==> src/rtl/fifo_w_serializer.sv <==
// Write-side feeder for the async FIFO: splits IN_WIDTH words into DATA_WIDTH lanes, one FIFO write per lane.
// Optional SER_MSB_FIRST_EN sends the most significant lane first; the default build sends LSB first.
module fifo_w_serializer #(
  parameter int IN_WIDTH   = 32,
  parameter int DATA_WIDTH = 8
) (
  input  logic                  fifo_w_clk_i,
  input  logic                  rst_n_i,
  input  logic                  src_valid_i,
  input  logic [IN_WIDTH-1:0]   src_data_i,
  input  logic                  src_last_i,
  output logic                  src_ready_o,
  output logic                  fifo_w_req_o,
  output logic [DATA_WIDTH-1:0] fifo_w_data_o,
  input  logic                  fifo_w_full_i,
  output logic [15:0]           byte_cnt_o,
  output logic                  frame_done_o
);

  localparam int RATIO = IN_WIDTH / DATA_WIDTH;
  localparam int LW    = (RATIO > 1) ? $clog2(RATIO) : 1;
  localparam logic [LW-1:0] LAST_LANE = LW'(RATIO - 1);

  typedef enum logic {IDLE, SEND} state_t;

  state_t              state;
  logic [LW-1:0]       lane;
  logic [IN_WIDTH-1:0] shreg;
  logic [IN_WIDTH-1:0] shreg_next;
  logic                last_q;
  logic                fire;
  logic                final_lane;

  assign fire       = fifo_w_req_o && !fifo_w_full_i;
  assign final_lane = (state == SEND) && (lane == LAST_LANE);

  // Ready on the final lane lets the next word load on the same edge as the last write.
  assign src_ready_o = (state == IDLE) || (final_lane && !fifo_w_full_i);

`ifdef SER_MSB_FIRST_EN
  assign fifo_w_data_o = shreg[IN_WIDTH-1 -: DATA_WIDTH];
  assign shreg_next    = shreg << DATA_WIDTH;
`else
  assign fifo_w_data_o = shreg[DATA_WIDTH-1:0];
  assign shreg_next    = shreg >> DATA_WIDTH;
`endif

  always_ff @(posedge fifo_w_clk_i or negedge rst_n_i) begin
    if (!rst_n_i) begin
      state        <= IDLE;
      lane         <= '0;
      shreg        <= '0;
      last_q       <= 1'b0;
      fifo_w_req_o <= 1'b0;
      byte_cnt_o   <= '0;
      frame_done_o <= 1'b0;
    end else begin
      frame_done_o <= 1'b0;

      // Counter follows the outgoing word even when a new word loads on the same edge.
      if (fire) begin
        if (lane == LAST_LANE && last_q) begin
          byte_cnt_o   <= '0;
          frame_done_o <= 1'b1;
        end else if (byte_cnt_o != 16'hFFFF) begin
          byte_cnt_o <= byte_cnt_o + 16'd1;
        end
      end

      case (state)
        IDLE: begin
          if (src_valid_i) begin
            shreg        <= src_data_i;
            last_q       <= src_last_i;
            lane         <= '0;
            fifo_w_req_o <= 1'b1;
            state        <= SEND;
          end
        end
        SEND: begin
          if (fire) begin
            if (lane != LAST_LANE) begin
              lane  <= lane + 1'b1;
              shreg <= shreg_next;
            end else if (src_valid_i) begin
              shreg  <= src_data_i;
              last_q <= src_last_i;
              lane   <= '0;
            end else begin
              fifo_w_req_o <= 1'b0;
              state        <= IDLE;
            end
          end
        end
        default: state <= IDLE;
      endcase
    end
  end

endmodule

==> config.mk <==
export PLATFORM = asap7
export DESIGN_NAME = fifo_w_serializer
export DESIGN_NICKNAME = d
export VERILOG_FILES = /design/src/rtl/fifo_w_serializer.sv
export SDC_FILE = /design/constraint.sdc
export NUM_CORES = 1
export LEC_CHECK = 0
export BUFFER_PORTS_ARGS = -buffer_cell BUFx2_ASAP7_75t_R
export CORE_MARGIN = 2
export CORE_UTILIZATION = 55
export CORNER = TC
export DETAILED_ROUTE_END_ITERATION = 16
export PLACE_DENSITY = 0.82
export SLEW_MARGIN = 25
export SYNTH_ARGS = -nofsm -noshare
export SYNTH_HDL_FRONTEND = slang
export SYNTH_SLANG_ARGS = --single-unit
==> constraint.sdc <==
# times in ps, capacitances in fF
create_clock -name fifo_w_clk_i -period 350 [get_ports fifo_w_clk_i]
set_input_delay 35 -clock fifo_w_clk_i [delete_from_list [all_inputs] [get_ports fifo_w_clk_i]]
set_output_delay 35 -clock fifo_w_clk_i [all_outputs]
set_load 1 [all_outputs]
==> impl_metrics.yaml, run 1 <==
pwr:
  vdd_ir_drop_max_mv: 3.54
  pwr_density_cell_nw_per_um2: 12300
  totalPowerFinal_w: 0.000626
  leakagePower_nw: 31.8
detailed_routing:
  m4_length_um: 91
  num_vias: 3101
  drc: 0
  totalWireLength_um: 860
  m3_length_um: 387
  postRouteAntennaNets: 0
  drt_first_pass_iters: 4
  viasPerCell: 6.68
  wirelength_m2_um: 321
  first_iter_violations: 103
  wire_per_inst_um: 1.85
setup_path:
  critPathArrivalTime_ps: 354
  max_stage_delay_ps: 83
  critPathRequiredTime_ps: 391
  critPathMaxFanout: 10
  cpMaxStageDelayCell: "DFFASRHQNx1"
  cp-start-kind: "flop"
  end_kind: "flop"
  crit_chain: "OR3x1 > OR3x2 > OAI21x1 > AO21x1 > AO32x2"
  crit_type: "reg2reg"
logic_synthesis:
  synth_xor_area_frac: 0.00386
  synthAdderAreaFrac: 0
  postSynthAreaPerCell_sq_um: 0.145
  synth_comb_area_leader: "compound AO/OA/AOI/OAI gates"
  synth.yosys.warnings: 1
  synth_area_leader_cell: "DFFASRHQNx1"
  async_flop_share: 1.00
  synth_top_flop_cell: "DFFASRHQNx1"
  synth_top_area_share: 0.492
  synth_area_leaders: "DFFASRHQNx1 49%, AO22x1 15%, INVx1 5.8%"
  synth_cell_type_count: 31
  yosysMostFrequentCell: "INVx1"
  ys_seq_area_frac: 0.492
  ys_ff_latch: 54
  synth_compound_area_frac: 0.271
  synthCells: 286
  synth_simple_gate_area_frac: 0.131
  synthesis.area_sq_um: 41.6
  yosys-top-cells-count: "55 x INVx1, 54 x DFFASRHQNx1, 48 x AO22x1"
final_layout:
  drive_gt1_frac: 0.289
  final_nets: 439
  diodes: 0
  utilization: 0.701
  final_cells: 464
  area_growth_pct: 21.9
cts:
  numCtsBuffers: 5
  cts_resized: 0
  clockBufferDepth: 2
  cts_tree: "built"
  cts_setup_buffers: 0
  clock_latency_ps: 59
  cts.sinks: 54
  root_buffer: "BUFx2"
  cts.htree.levels: 2
  clkSlewWorstSetupHoldPaths_ps: 48
sta:
  final.setup.tns_ps: 0
  setup_viol: 0
  fin_skew_ps: 6.44
  fmax_ghz: 3.20
  fin_crit_ps: 312
  finalMaxSlewViolations: 0
  final-hold-violation-count: 0
  tightestPinTransition_ps: 97.7
  period_share: 0.892
  relSlewSlack: 0.695
  rsz0062_at_grt: "false"
  fin_worst_hold_slack_ps: 3.56
place:
  routabilityCongestion: 0.567
  placed_cells: 444
  io_buffers: 63
  dpl.hpwl_um: 620
floorplan:
  die_h_um: 12.7
  core_area_sq_um: 72.3
  die_area_sq_um: 161
  fp.dieW_um: 12.7
  initial_core_util: 0.575
  row_count: 31
  ios: 64
run:
  maxCapViolations: 0
grt:
  grt_max_degree: 55
  overflow: 0
  grt_pass1_wl_mm: 1.37
  grt_pass1_vias: 2781
  track_usage: 0.0637
worst_hold_path:
  hold_class: "in2reg"
outcome:
  status: "completed"
-- placed cells by master, fill, tap and decap left out, drive strengths merged --
master     count
NOR2           9
AND3           8
OR2            5
BUF           85
NOR3           1
AO21          21
AND2           7
INV           56
OR4            7
AOI211         1
AOI22          1
AO32          11
OA21           5
AOI21          3
NAND2          5
OR3           11
TIEHI         54
OR5            3
XNOR2          1
AO22          48
DFFASRHQN     54
AND5           1
OAI21          5
-- through the flow --
step / instance area [sq um] / worst slack (ps)
after floorplan: 43.9 / 68.0
after global placement: 48.8 / 52.2
after detailed placement: 48.8 / 48.1
after CTS: 50.0 / 36.9
after global routing: 50.7 / 26.0
final: 50.7 / 37.9
-- final timing paths --
check | depth (start not counted) | startpoint | slack, ps | end
max in group asynchronous | 4 | rst_n_i | 296 | byte_cnt_o[3]
min in group asynchronous | 4 | rst_n_i | 18 | byte_cnt_o[9]
worst min register to register | 2 | shreg[29] | 66 | shreg[29]
worst max-delay path | 5 | byte_cnt_o[0] | 38 | byte_cnt_o[3]
worst min-delay path | 3 | src_data_i[2] | 4 | shreg[2]
worst max register to register | 5 | byte_cnt_o[0] | 38 | byte_cnt_o[3]
-- critical path, delay by kind of cell (launching register included) --
kind	cells	cell delay (ps)
and+or+nand+nor	2	115
AOI/OAI and AO/OA	3	96
DFF	1	83
-- routing by layer --
| metal | global-route usage | share of wire |
|---|---|---|
| M2 | 0.148 | 0.37 |
| M3 | 0.114 | 0.45 |
| M4 | 0.0233 | 0.11 |
| M5 | 0.0286 | 0.070 |
| M6 | 0 | 0 |
| M7 | 0 | 0 |
-- sequential cells by signal, indices dropped and copies added (netlist names) --
name and count:
shreg 32, byte_cnt_o 16, lane 2, fifo_w_req_o 1, frame_done_o 1, last_q 1, state 1
-- logic make-up after synthesis --
family                 after synthesis
AO/OA/AOI/OAI                       95
buffers and inverters               78
AND/OR/NAND/NOR                     57
flip-flops                          54
XOR/XNOR                             1
other                                1
-- final cells by class --
type                       count  area [sq um]
clock inverter                 1        0.0729
timing repair buffer          79          6.18
inverter                      55          2.41
tap                           62          1.81
multi-input combinational    153          16.9
fill                         383          21.6
tie                           54          2.36
sequential                    54          20.5
clock buffer                   6         0.539
-- where the power goes --
part,switching [W],internal [W]
Sequential,0.0000380,0.000224
Combinational,0.000149,0.000134
Clock,0.0000555,0.0000255
Total,0.000242,0.000384
-- repair_timing --
| item | CTS | global route |
|---|---|---|
| hold buffers | 8 | 3 |
| endpoints found under the hold margin | 8 | 10 |
| setup endpoints to repair | 0 | 0 |
(Power assumes the default switching activity.)
==> run 2: changes to the inputs <==
--- a/config.mk
+++ b/config.mk
@@ -6,8 +6,10 @@
 export NUM_CORES = 1
 export LEC_CHECK = 0
 export BUFFER_PORTS_ARGS = -buffer_cell BUFx2_ASAP7_75t_R
+export CELL_PAD_IN_SITES_DETAIL_PLACEMENT = 2
+export CELL_PAD_IN_SITES_GLOBAL_PLACEMENT = 2
 export CORE_MARGIN = 2
-export CORE_UTILIZATION = 55
+export CORE_UTILIZATION = 37
 export CORNER = TC
 export DETAILED_ROUTE_END_ITERATION = 16
 export PLACE_DENSITY = 0.82
==> run 2 against run 1 <==
  * Register-to-register slack worse by 6 ps
  * Highest routed layer unchanged
  * Utilization down 20 points
  * Hold slack is essentially flat
  * Critical path depth is the same
  * Combinational power rose by 5%
  * Via count increased by 5.4%
  * First-iteration DRC count down 43%
  * Non-clock buffer count increased by 35
  * Clock skew grew 1.3 ps
  * Largest cell class unchanged
  * Clock power grew 7.2%
  * Die area is 32% higher
  * Count of clock-buffer cells in the layout shrank 1
==> impl_metrics.yaml, run 2 (synthesis results as in run 1) <==
cts:
  cts.htree.levels: 2
  cts.sinks: 54
  numCtsBuffers: 5
  root_buffer: "BUFx2"
  clock_latency_ps: 63
  clockBufferDepth: 2
  cts_tree: "built"
  clkSlewWorstSetupHoldPaths_ps: 55
setup_path:
  ff2ff_path_depth: 5
  r2r-start: "byte_cnt_o[4]"
  end_kind: "primary output"
  path_common_cell: "NOR2x1"
  regToRegSetupSlack_ps: 32
  crit_end: "src_ready_o"
  crit_chain: "NOR2x1 > NOR2x1 > BUFx3 > AOI21x1 > BUFx2"
  critPathMaxFanout: 27
  cpMaxStageDelayCell: "DFFASRHQNx1"
  cp-start-kind: "flop"
  critPathRequiredTime_ps: 315
  max_stage_delay_ps: 95
  regToRegEndpoint: "byte_cnt_o[9]"
  crit_type: "reg2out"
  crit_start: "lane[0]"
  critPathArrivalTime_ps: 285
floorplan:
  initial_core_util: 0.385
  die_h_um: 14.6
  die_area_sq_um: 213
  fp.dieW_um: 14.6
  row_count: 38
  core_area_sq_um: 108
  ios: 64
sta:
  relSlewSlack: 0.673
  period_share: 0.913
  fin_ws_ps: 30.4
  final.setup.tns_ps: 0
  fin_worst_hold_slack_ps: 3.52
  rsz0062_at_grt: "false"
  final-hold-violation-count: 0
  fin_skew_ps: 7.73
  finalMaxSlewViolations: 0
  fin_crit_ps: 320
  fmax_ghz: 3.13
  setup_viol: 0
  tightestPinTransition_ps: 105
run:
  maxCapViolations: 0
final_layout:
  diodes: 0
  drive_gt1_frac: 0.347
  final_nets: 474
  mostFrequentLayoutCells: "113 x BUFx2, 55 x INVx1, 54 x DFFASRHQNx1, 54 x TIEHIx1, 48 x AO22x1"
  mostFrequentLayoutCell: "BUFx2"
  regArea_sq_um: 20.5
  reg_top3: "shreg (32), byte_cnt_o (16), lane (2)"
  fill_cells: 784
  regMostFlops: "shreg"
  multi_input_area_sq_um: 16.9
  largest_reg_flops: 32
  final_cells: 514
  area_growth_pct: 29.2
detailed_routing:
  num_vias: 3267
  m3_length_um: 518
  wirelength_m2_um: 439
  postRouteAntennaNets: 0
  wire_per_inst_um: 2.08
  viasPerCell: 6.36
  drt_first_pass_iters: 4
  drc: 0
  first_iter_violations: 59
  m4_length_um: 70
  totalWireLength_mm: 1.07
pwr:
  comb_power_share: 0.458
  p_seq_frac: 0.407
  leakagePower_nw: 34.4
  pwr_density_cell_nw_per_um2: 12000
  vdd_ir_drop_max_mv: 4.01
  p_switching_w: 0.000262
  clkPwrFrac: 0.135
  p_int_w: 0.000384
  netSwitchingFraction: 0.406
grt:
  grt_pass1_vias: 3158
  grt_pass1_wl_mm: 1.68
  track_usage: 0.0605
  overflow: 0
  grt_max_degree: 35
worst_hold_path:
  hold_class: "in2async"
place:
  dpl.hpwl_um: 765
  place_ws_ps: 42.3
  routabilityCongestion: 0.562
  io_buffers: 63
  placed_cells: 461
outcome:
  status: "completed"
-- run 2: cell type report --
cell class	count	share of cell area
Timing Repair Buffer	114	0.163
Tie cell	54	0.0439
Sequential cell	54	0.381
Clock buffer	5	0.00678
Tap cell	76	0.0412
Inverter	55	0.0448
Clock inverter	3	0.00570
Multi-Input combinational cell	153	0.314
-- run 2: routing by layer --
layer,part of all wire,vias to the layer above,global-route usage
M1,-,1239,-
M2,0.41,1832,0.134
M3,0.48,153,0.121
M4,0.065,43,0.0213
M5,0.039,0,0.0186
M6,0,0,0
M7,0,-,0
-- run 2: power by group through the flow --
stage	registers (W)	clock network, W	logic [W]
final	0.000263	0.0000869	0.000296
after global routing	0.000267	0.0000931	0.000317
after CTS	0.000263	0.0000879	0.000297
after detailed placement	0.000269	0	0.000289
after global placement	0.000266	0	0.000282
after floorplan	0.000260	0	0.000241
-- run 2: worst min-delay path by stage --
stage	slack, ps	cells after the start	to
2_1_floorplan	14	0	byte_cnt_o[0]
3_3_place_gp	62	2	shreg[27]
3_5_place_dp	50	1	byte_cnt_o[12]
4_1_cts	0.05	3	shreg[21]
5_1_grt	0.6	4	byte_cnt_o[15]
6_report	4	4	byte_cnt_o[15]
-- run 2: what timing repair did --
item                                    in CTS  in global routing
setup buffers                                0                  0
endpoints found under the setup margin       0                  0
hold buffers                                38                  7
resized for setup                            0                  0
hold endpoints to repair                    49                  7
-- run 2: worst max-delay path: cells and delay by family, from the launching register on --
| kind | cells | cell delay, ps |
|---|---|---|
| DFF | 1 | 95 |
| buffers and inverters | 2 | 61 |
| and+or+nand+nor | 2 | 43 |
| AOI/OAI and AO/OA | 1 | 20 |
-- run 2: through the flow --
stage                      util  instance area (sq um)  total power [W]
after floorplan               -                   43.9         0.000500
final                     0.498                   53.8         0.000646
after detailed placement  0.461                   49.8         0.000558
after global routing      0.498                   53.8         0.000677
after global placement    0.456                   49.3         0.000548
after CTS                 0.493                   53.2         0.000648
==> run 3: changes to the inputs <==
--- a/config.mk
+++ b/config.mk
@@ -8,6 +8,7 @@
 export BUFFER_PORTS_ARGS = -buffer_cell BUFx2_ASAP7_75t_R
 export CELL_PAD_IN_SITES_DETAIL_PLACEMENT = 2
 export CELL_PAD_IN_SITES_GLOBAL_PLACEMENT = 2
+export CORE_ASPECT_RATIO = 1.5
 export CORE_MARGIN = 2
 export CORE_UTILIZATION = 37
 export CORNER = TC
==> run 3 against run 2 <==
  * Count of clock-buffer cells in the layout rose by 1
  * Register-to-register slack improved by 2 ps
  * Flip-flop and latch count unchanged
  * Clock power increased by 12%
  * Cell count is 3.3% lower
  * Sequential power barely moved
  * Non-clock buffer count decreased by 35
  * Hold slack improved by 1.2 ps
  * Critical endpoint is now byte_cnt_o[9]
==> impl_metrics.yaml, run 3 (synthesis results as in run 1) <==
grt:
  top_usage_layer: "M3"
  grt_pass1_vias: 3113
  grtUsagem4: 0.0211
  track_usage: 0.0587
  overflow: 0
  m2_usage: 0.120
  grt_pass1_wl_mm: 1.63
  use_m3: 0.123
  grt_max_degree: 36
setup_path:
  crit_type: "reg2reg"
  cpMaxStageDelayCell: "DFFASRHQNx1"
  max_stage_delay_ps: 79
  end_kind: "flop"
  crit_chain: "OR3x1 > OR3x2 > OAI21x1 > AO21x1 > AO32x2"
  regToRegSetupSlack_ps: 33
  critPathArrivalTime_ps: 359
  crit_cells: 5
  critPathMaxFanout: 10
  r2r-start: "byte_cnt_o[0]"
  ff2ff_path_depth: 5
  critPathRequiredTime_ps: 393
  crit_end: "byte_cnt_o[9]"
  regToRegEndpoint: "byte_cnt_o[9]"
  critical-path-top-delay-family: "simple AND/OR/NAND/NOR gates"
  cp_num_buf_inv: 0
  cp-start-kind: "flop"
  crit_start: "byte_cnt_o[0]"
sta:
  rsz0062_at_grt: "false"
  fmax_ghz: 3.16
  setup_viol: 0
  fin_worst_hold_slack_ps: 4.72
  final.setup.tns_ps: 0
  finalMaxSlewViolations: 0
  fin_ws_ps: 33.5
  period_share: 0.904
  fin_skew_ps: 3.96
  relSlewSlack: 0.668
  tightestPinTransition_ps: 106
  fin_crit_ps: 317
  final-hold-violation-count: 0
pwr:
  p_switching_w: 0.000251
  leakagePower_nw: 32.4
  p_seq_frac: 0.405
  clkPwrFrac: 0.149
  netSwitchingFraction: 0.387
  comb_power_share: 0.446
  pwr_density_cell_nw_per_um2: 12500
  vdd_ir_drop_max_mv: 3.09
  p_int_w: 0.000399
floorplan:
  ios: 64
  row_count: 47
  die_h_um: 17.0
  die_area_sq_um: 215
  fp.dieW_um: 12.7
  core_area_sq_um: 109
  initial_core_util: 0.382
cts:
  cts.sinks: 54
  clkSlewWorstSetupHoldPaths_ps: 30
  cts_setup_buffers: 0
  root_buffer: "BUFx4"
  cts.htree.levels: 2
  clockBufferDepth: 2
  cts_tree: "built"
  clock_latency_ps: 59
  numCtsBuffers: 5
final_layout:
  largest_reg_flops: 32
  finish.instance_area_sq_um: 51.9
  drive_gt1_frac: 0.290
  diodes: 0
  mostFrequentLayoutCell: "BUFx2"
  mostFrequentLayoutCells: "73 x BUFx2, 55 x INVx1, 54 x DFFASRHQNx1, 54 x TIEHIx1, 48 x AO22x1"
  reg_top3: "shreg (32), byte_cnt_o (16), lane (2)"
  final_nets: 439
  regMostFlops: "shreg"
  area_growth_pct: 24.9
detailed_routing:
  m4_length_um: 78
  drc: 0
  wire_per_inst_um: 2.11
  wirelength_m2_um: 398
  viasPerCell: 6.23
  postRouteAntennaNets: 0
  drt_first_pass_iters: 4
  m3_length_um: 525
  first_iter_violations: 99
  num_vias: 3098
  totalWireLength_mm: 1.05
run:
  maxCapViolations: 0
place:
  routabilityCongestion: 0.535
  io_buffers: 63
  dpl.hpwl_um: 775
  place_ws_ps: 39.1
  placedInstanceArea_sq_um: 50.4
outcome:
  status: "completed"
worst_hold_path:
  hold_class: "in2async"
## run 3: cell types whose count changed in the layout (fill, tap and decap cells not counted)
cell | before | now
BUFx2 | 113 | 73
BUFx4 | 0 | 5
INVx6 | 2 | 0
BUFx12f | 2 | 1
BUFx16f | 0 | 1
BUFx8 | 0 | 1
INVx3 | 1 | 2
## run 3: how the worst min path moves through the flow
| stage | start | to | slack (ps) | cells past startpoint |
|---|---|---|---|---|
| 6_report | rst_n_i | shreg[13] | 5 | 3 |
| 2_1_floorplan | rst_n_i | byte_cnt_o[0] | 14 | 0 |
| 4_1_cts | rst_n_i | shreg[13] | 4 | 3 |
| 5_1_grt | rst_n_i | shreg[13] | 3 | 3 |
| 3_3_place_gp | src_data_i[30] | shreg[30] | 62 | 2 |
| 3_5_place_dp | rst_n_i | shreg[6] | 43 | 1 |
## run 3: power by group through the flow
stage | Clock (W) | Combinational [W] | Sequential, W
after floorplan | 0 | 0.000241 | 0.000260
after global placement | 0 | 0.000283 | 0.000267
after detailed placement | 0 | 0.000290 | 0.000269
after CTS | 0.0000998 | 0.000293 | 0.000264
after global routing | 0.000104 | 0.000309 | 0.000267
final | 0.0000969 | 0.000290 | 0.000263
## run 3: cell type report
class / count / area, sq um
clock buffers: 6 / 0.685
clock inverters: 2 / 0.146
fillers: 724 / 57.0
inverters: 55 / 2.41
multi-input cells: 153 / 16.9
flip-flops and latches: 54 / 20.5
well taps: 94 / 2.74
tie cells: 54 / 2.36
repair buffers: 79 / 6.25
## run 3: per-layer routing
| metal | vias to the layer above | part of all wire |
|---|---|---|
| M7 | - | 0 |
| M6 | 0 | 0 |
| M5 | 0 | 0.046 |
| M4 | 38 | 0.074 |
| M3 | 132 | 0.50 |
| M2 | 1759 | 0.38 |
| M1 | 1169 | - |
## run 3: repair_timing
item                                    4_1_cts  5_1_grt
gates resized for setup                       0        0
endpoints found under the setup margin        0        0
endpoints found under the hold margin        17        0
hold buffers                                 10        0
## run 3: through the flow
stage	util	power, W	instances
floorplan	-	0.000500	339
global placement	0.457	0.000549	477
detailed placement	0.462	0.000558	479
CTS	0.477	0.000657	497
global route	0.477	0.000680	497
finish	0.477	0.000650	497
## run 3: worst register-to-register path, delay by kind of cell (launching register included)
| family | cells | stage delay, ps |
|---|---|---|
| DFF | 1 | 79 |
| AOI/OAI and AO/OA | 3 | 102 |
| and+or+nand+nor | 2 | 119 |
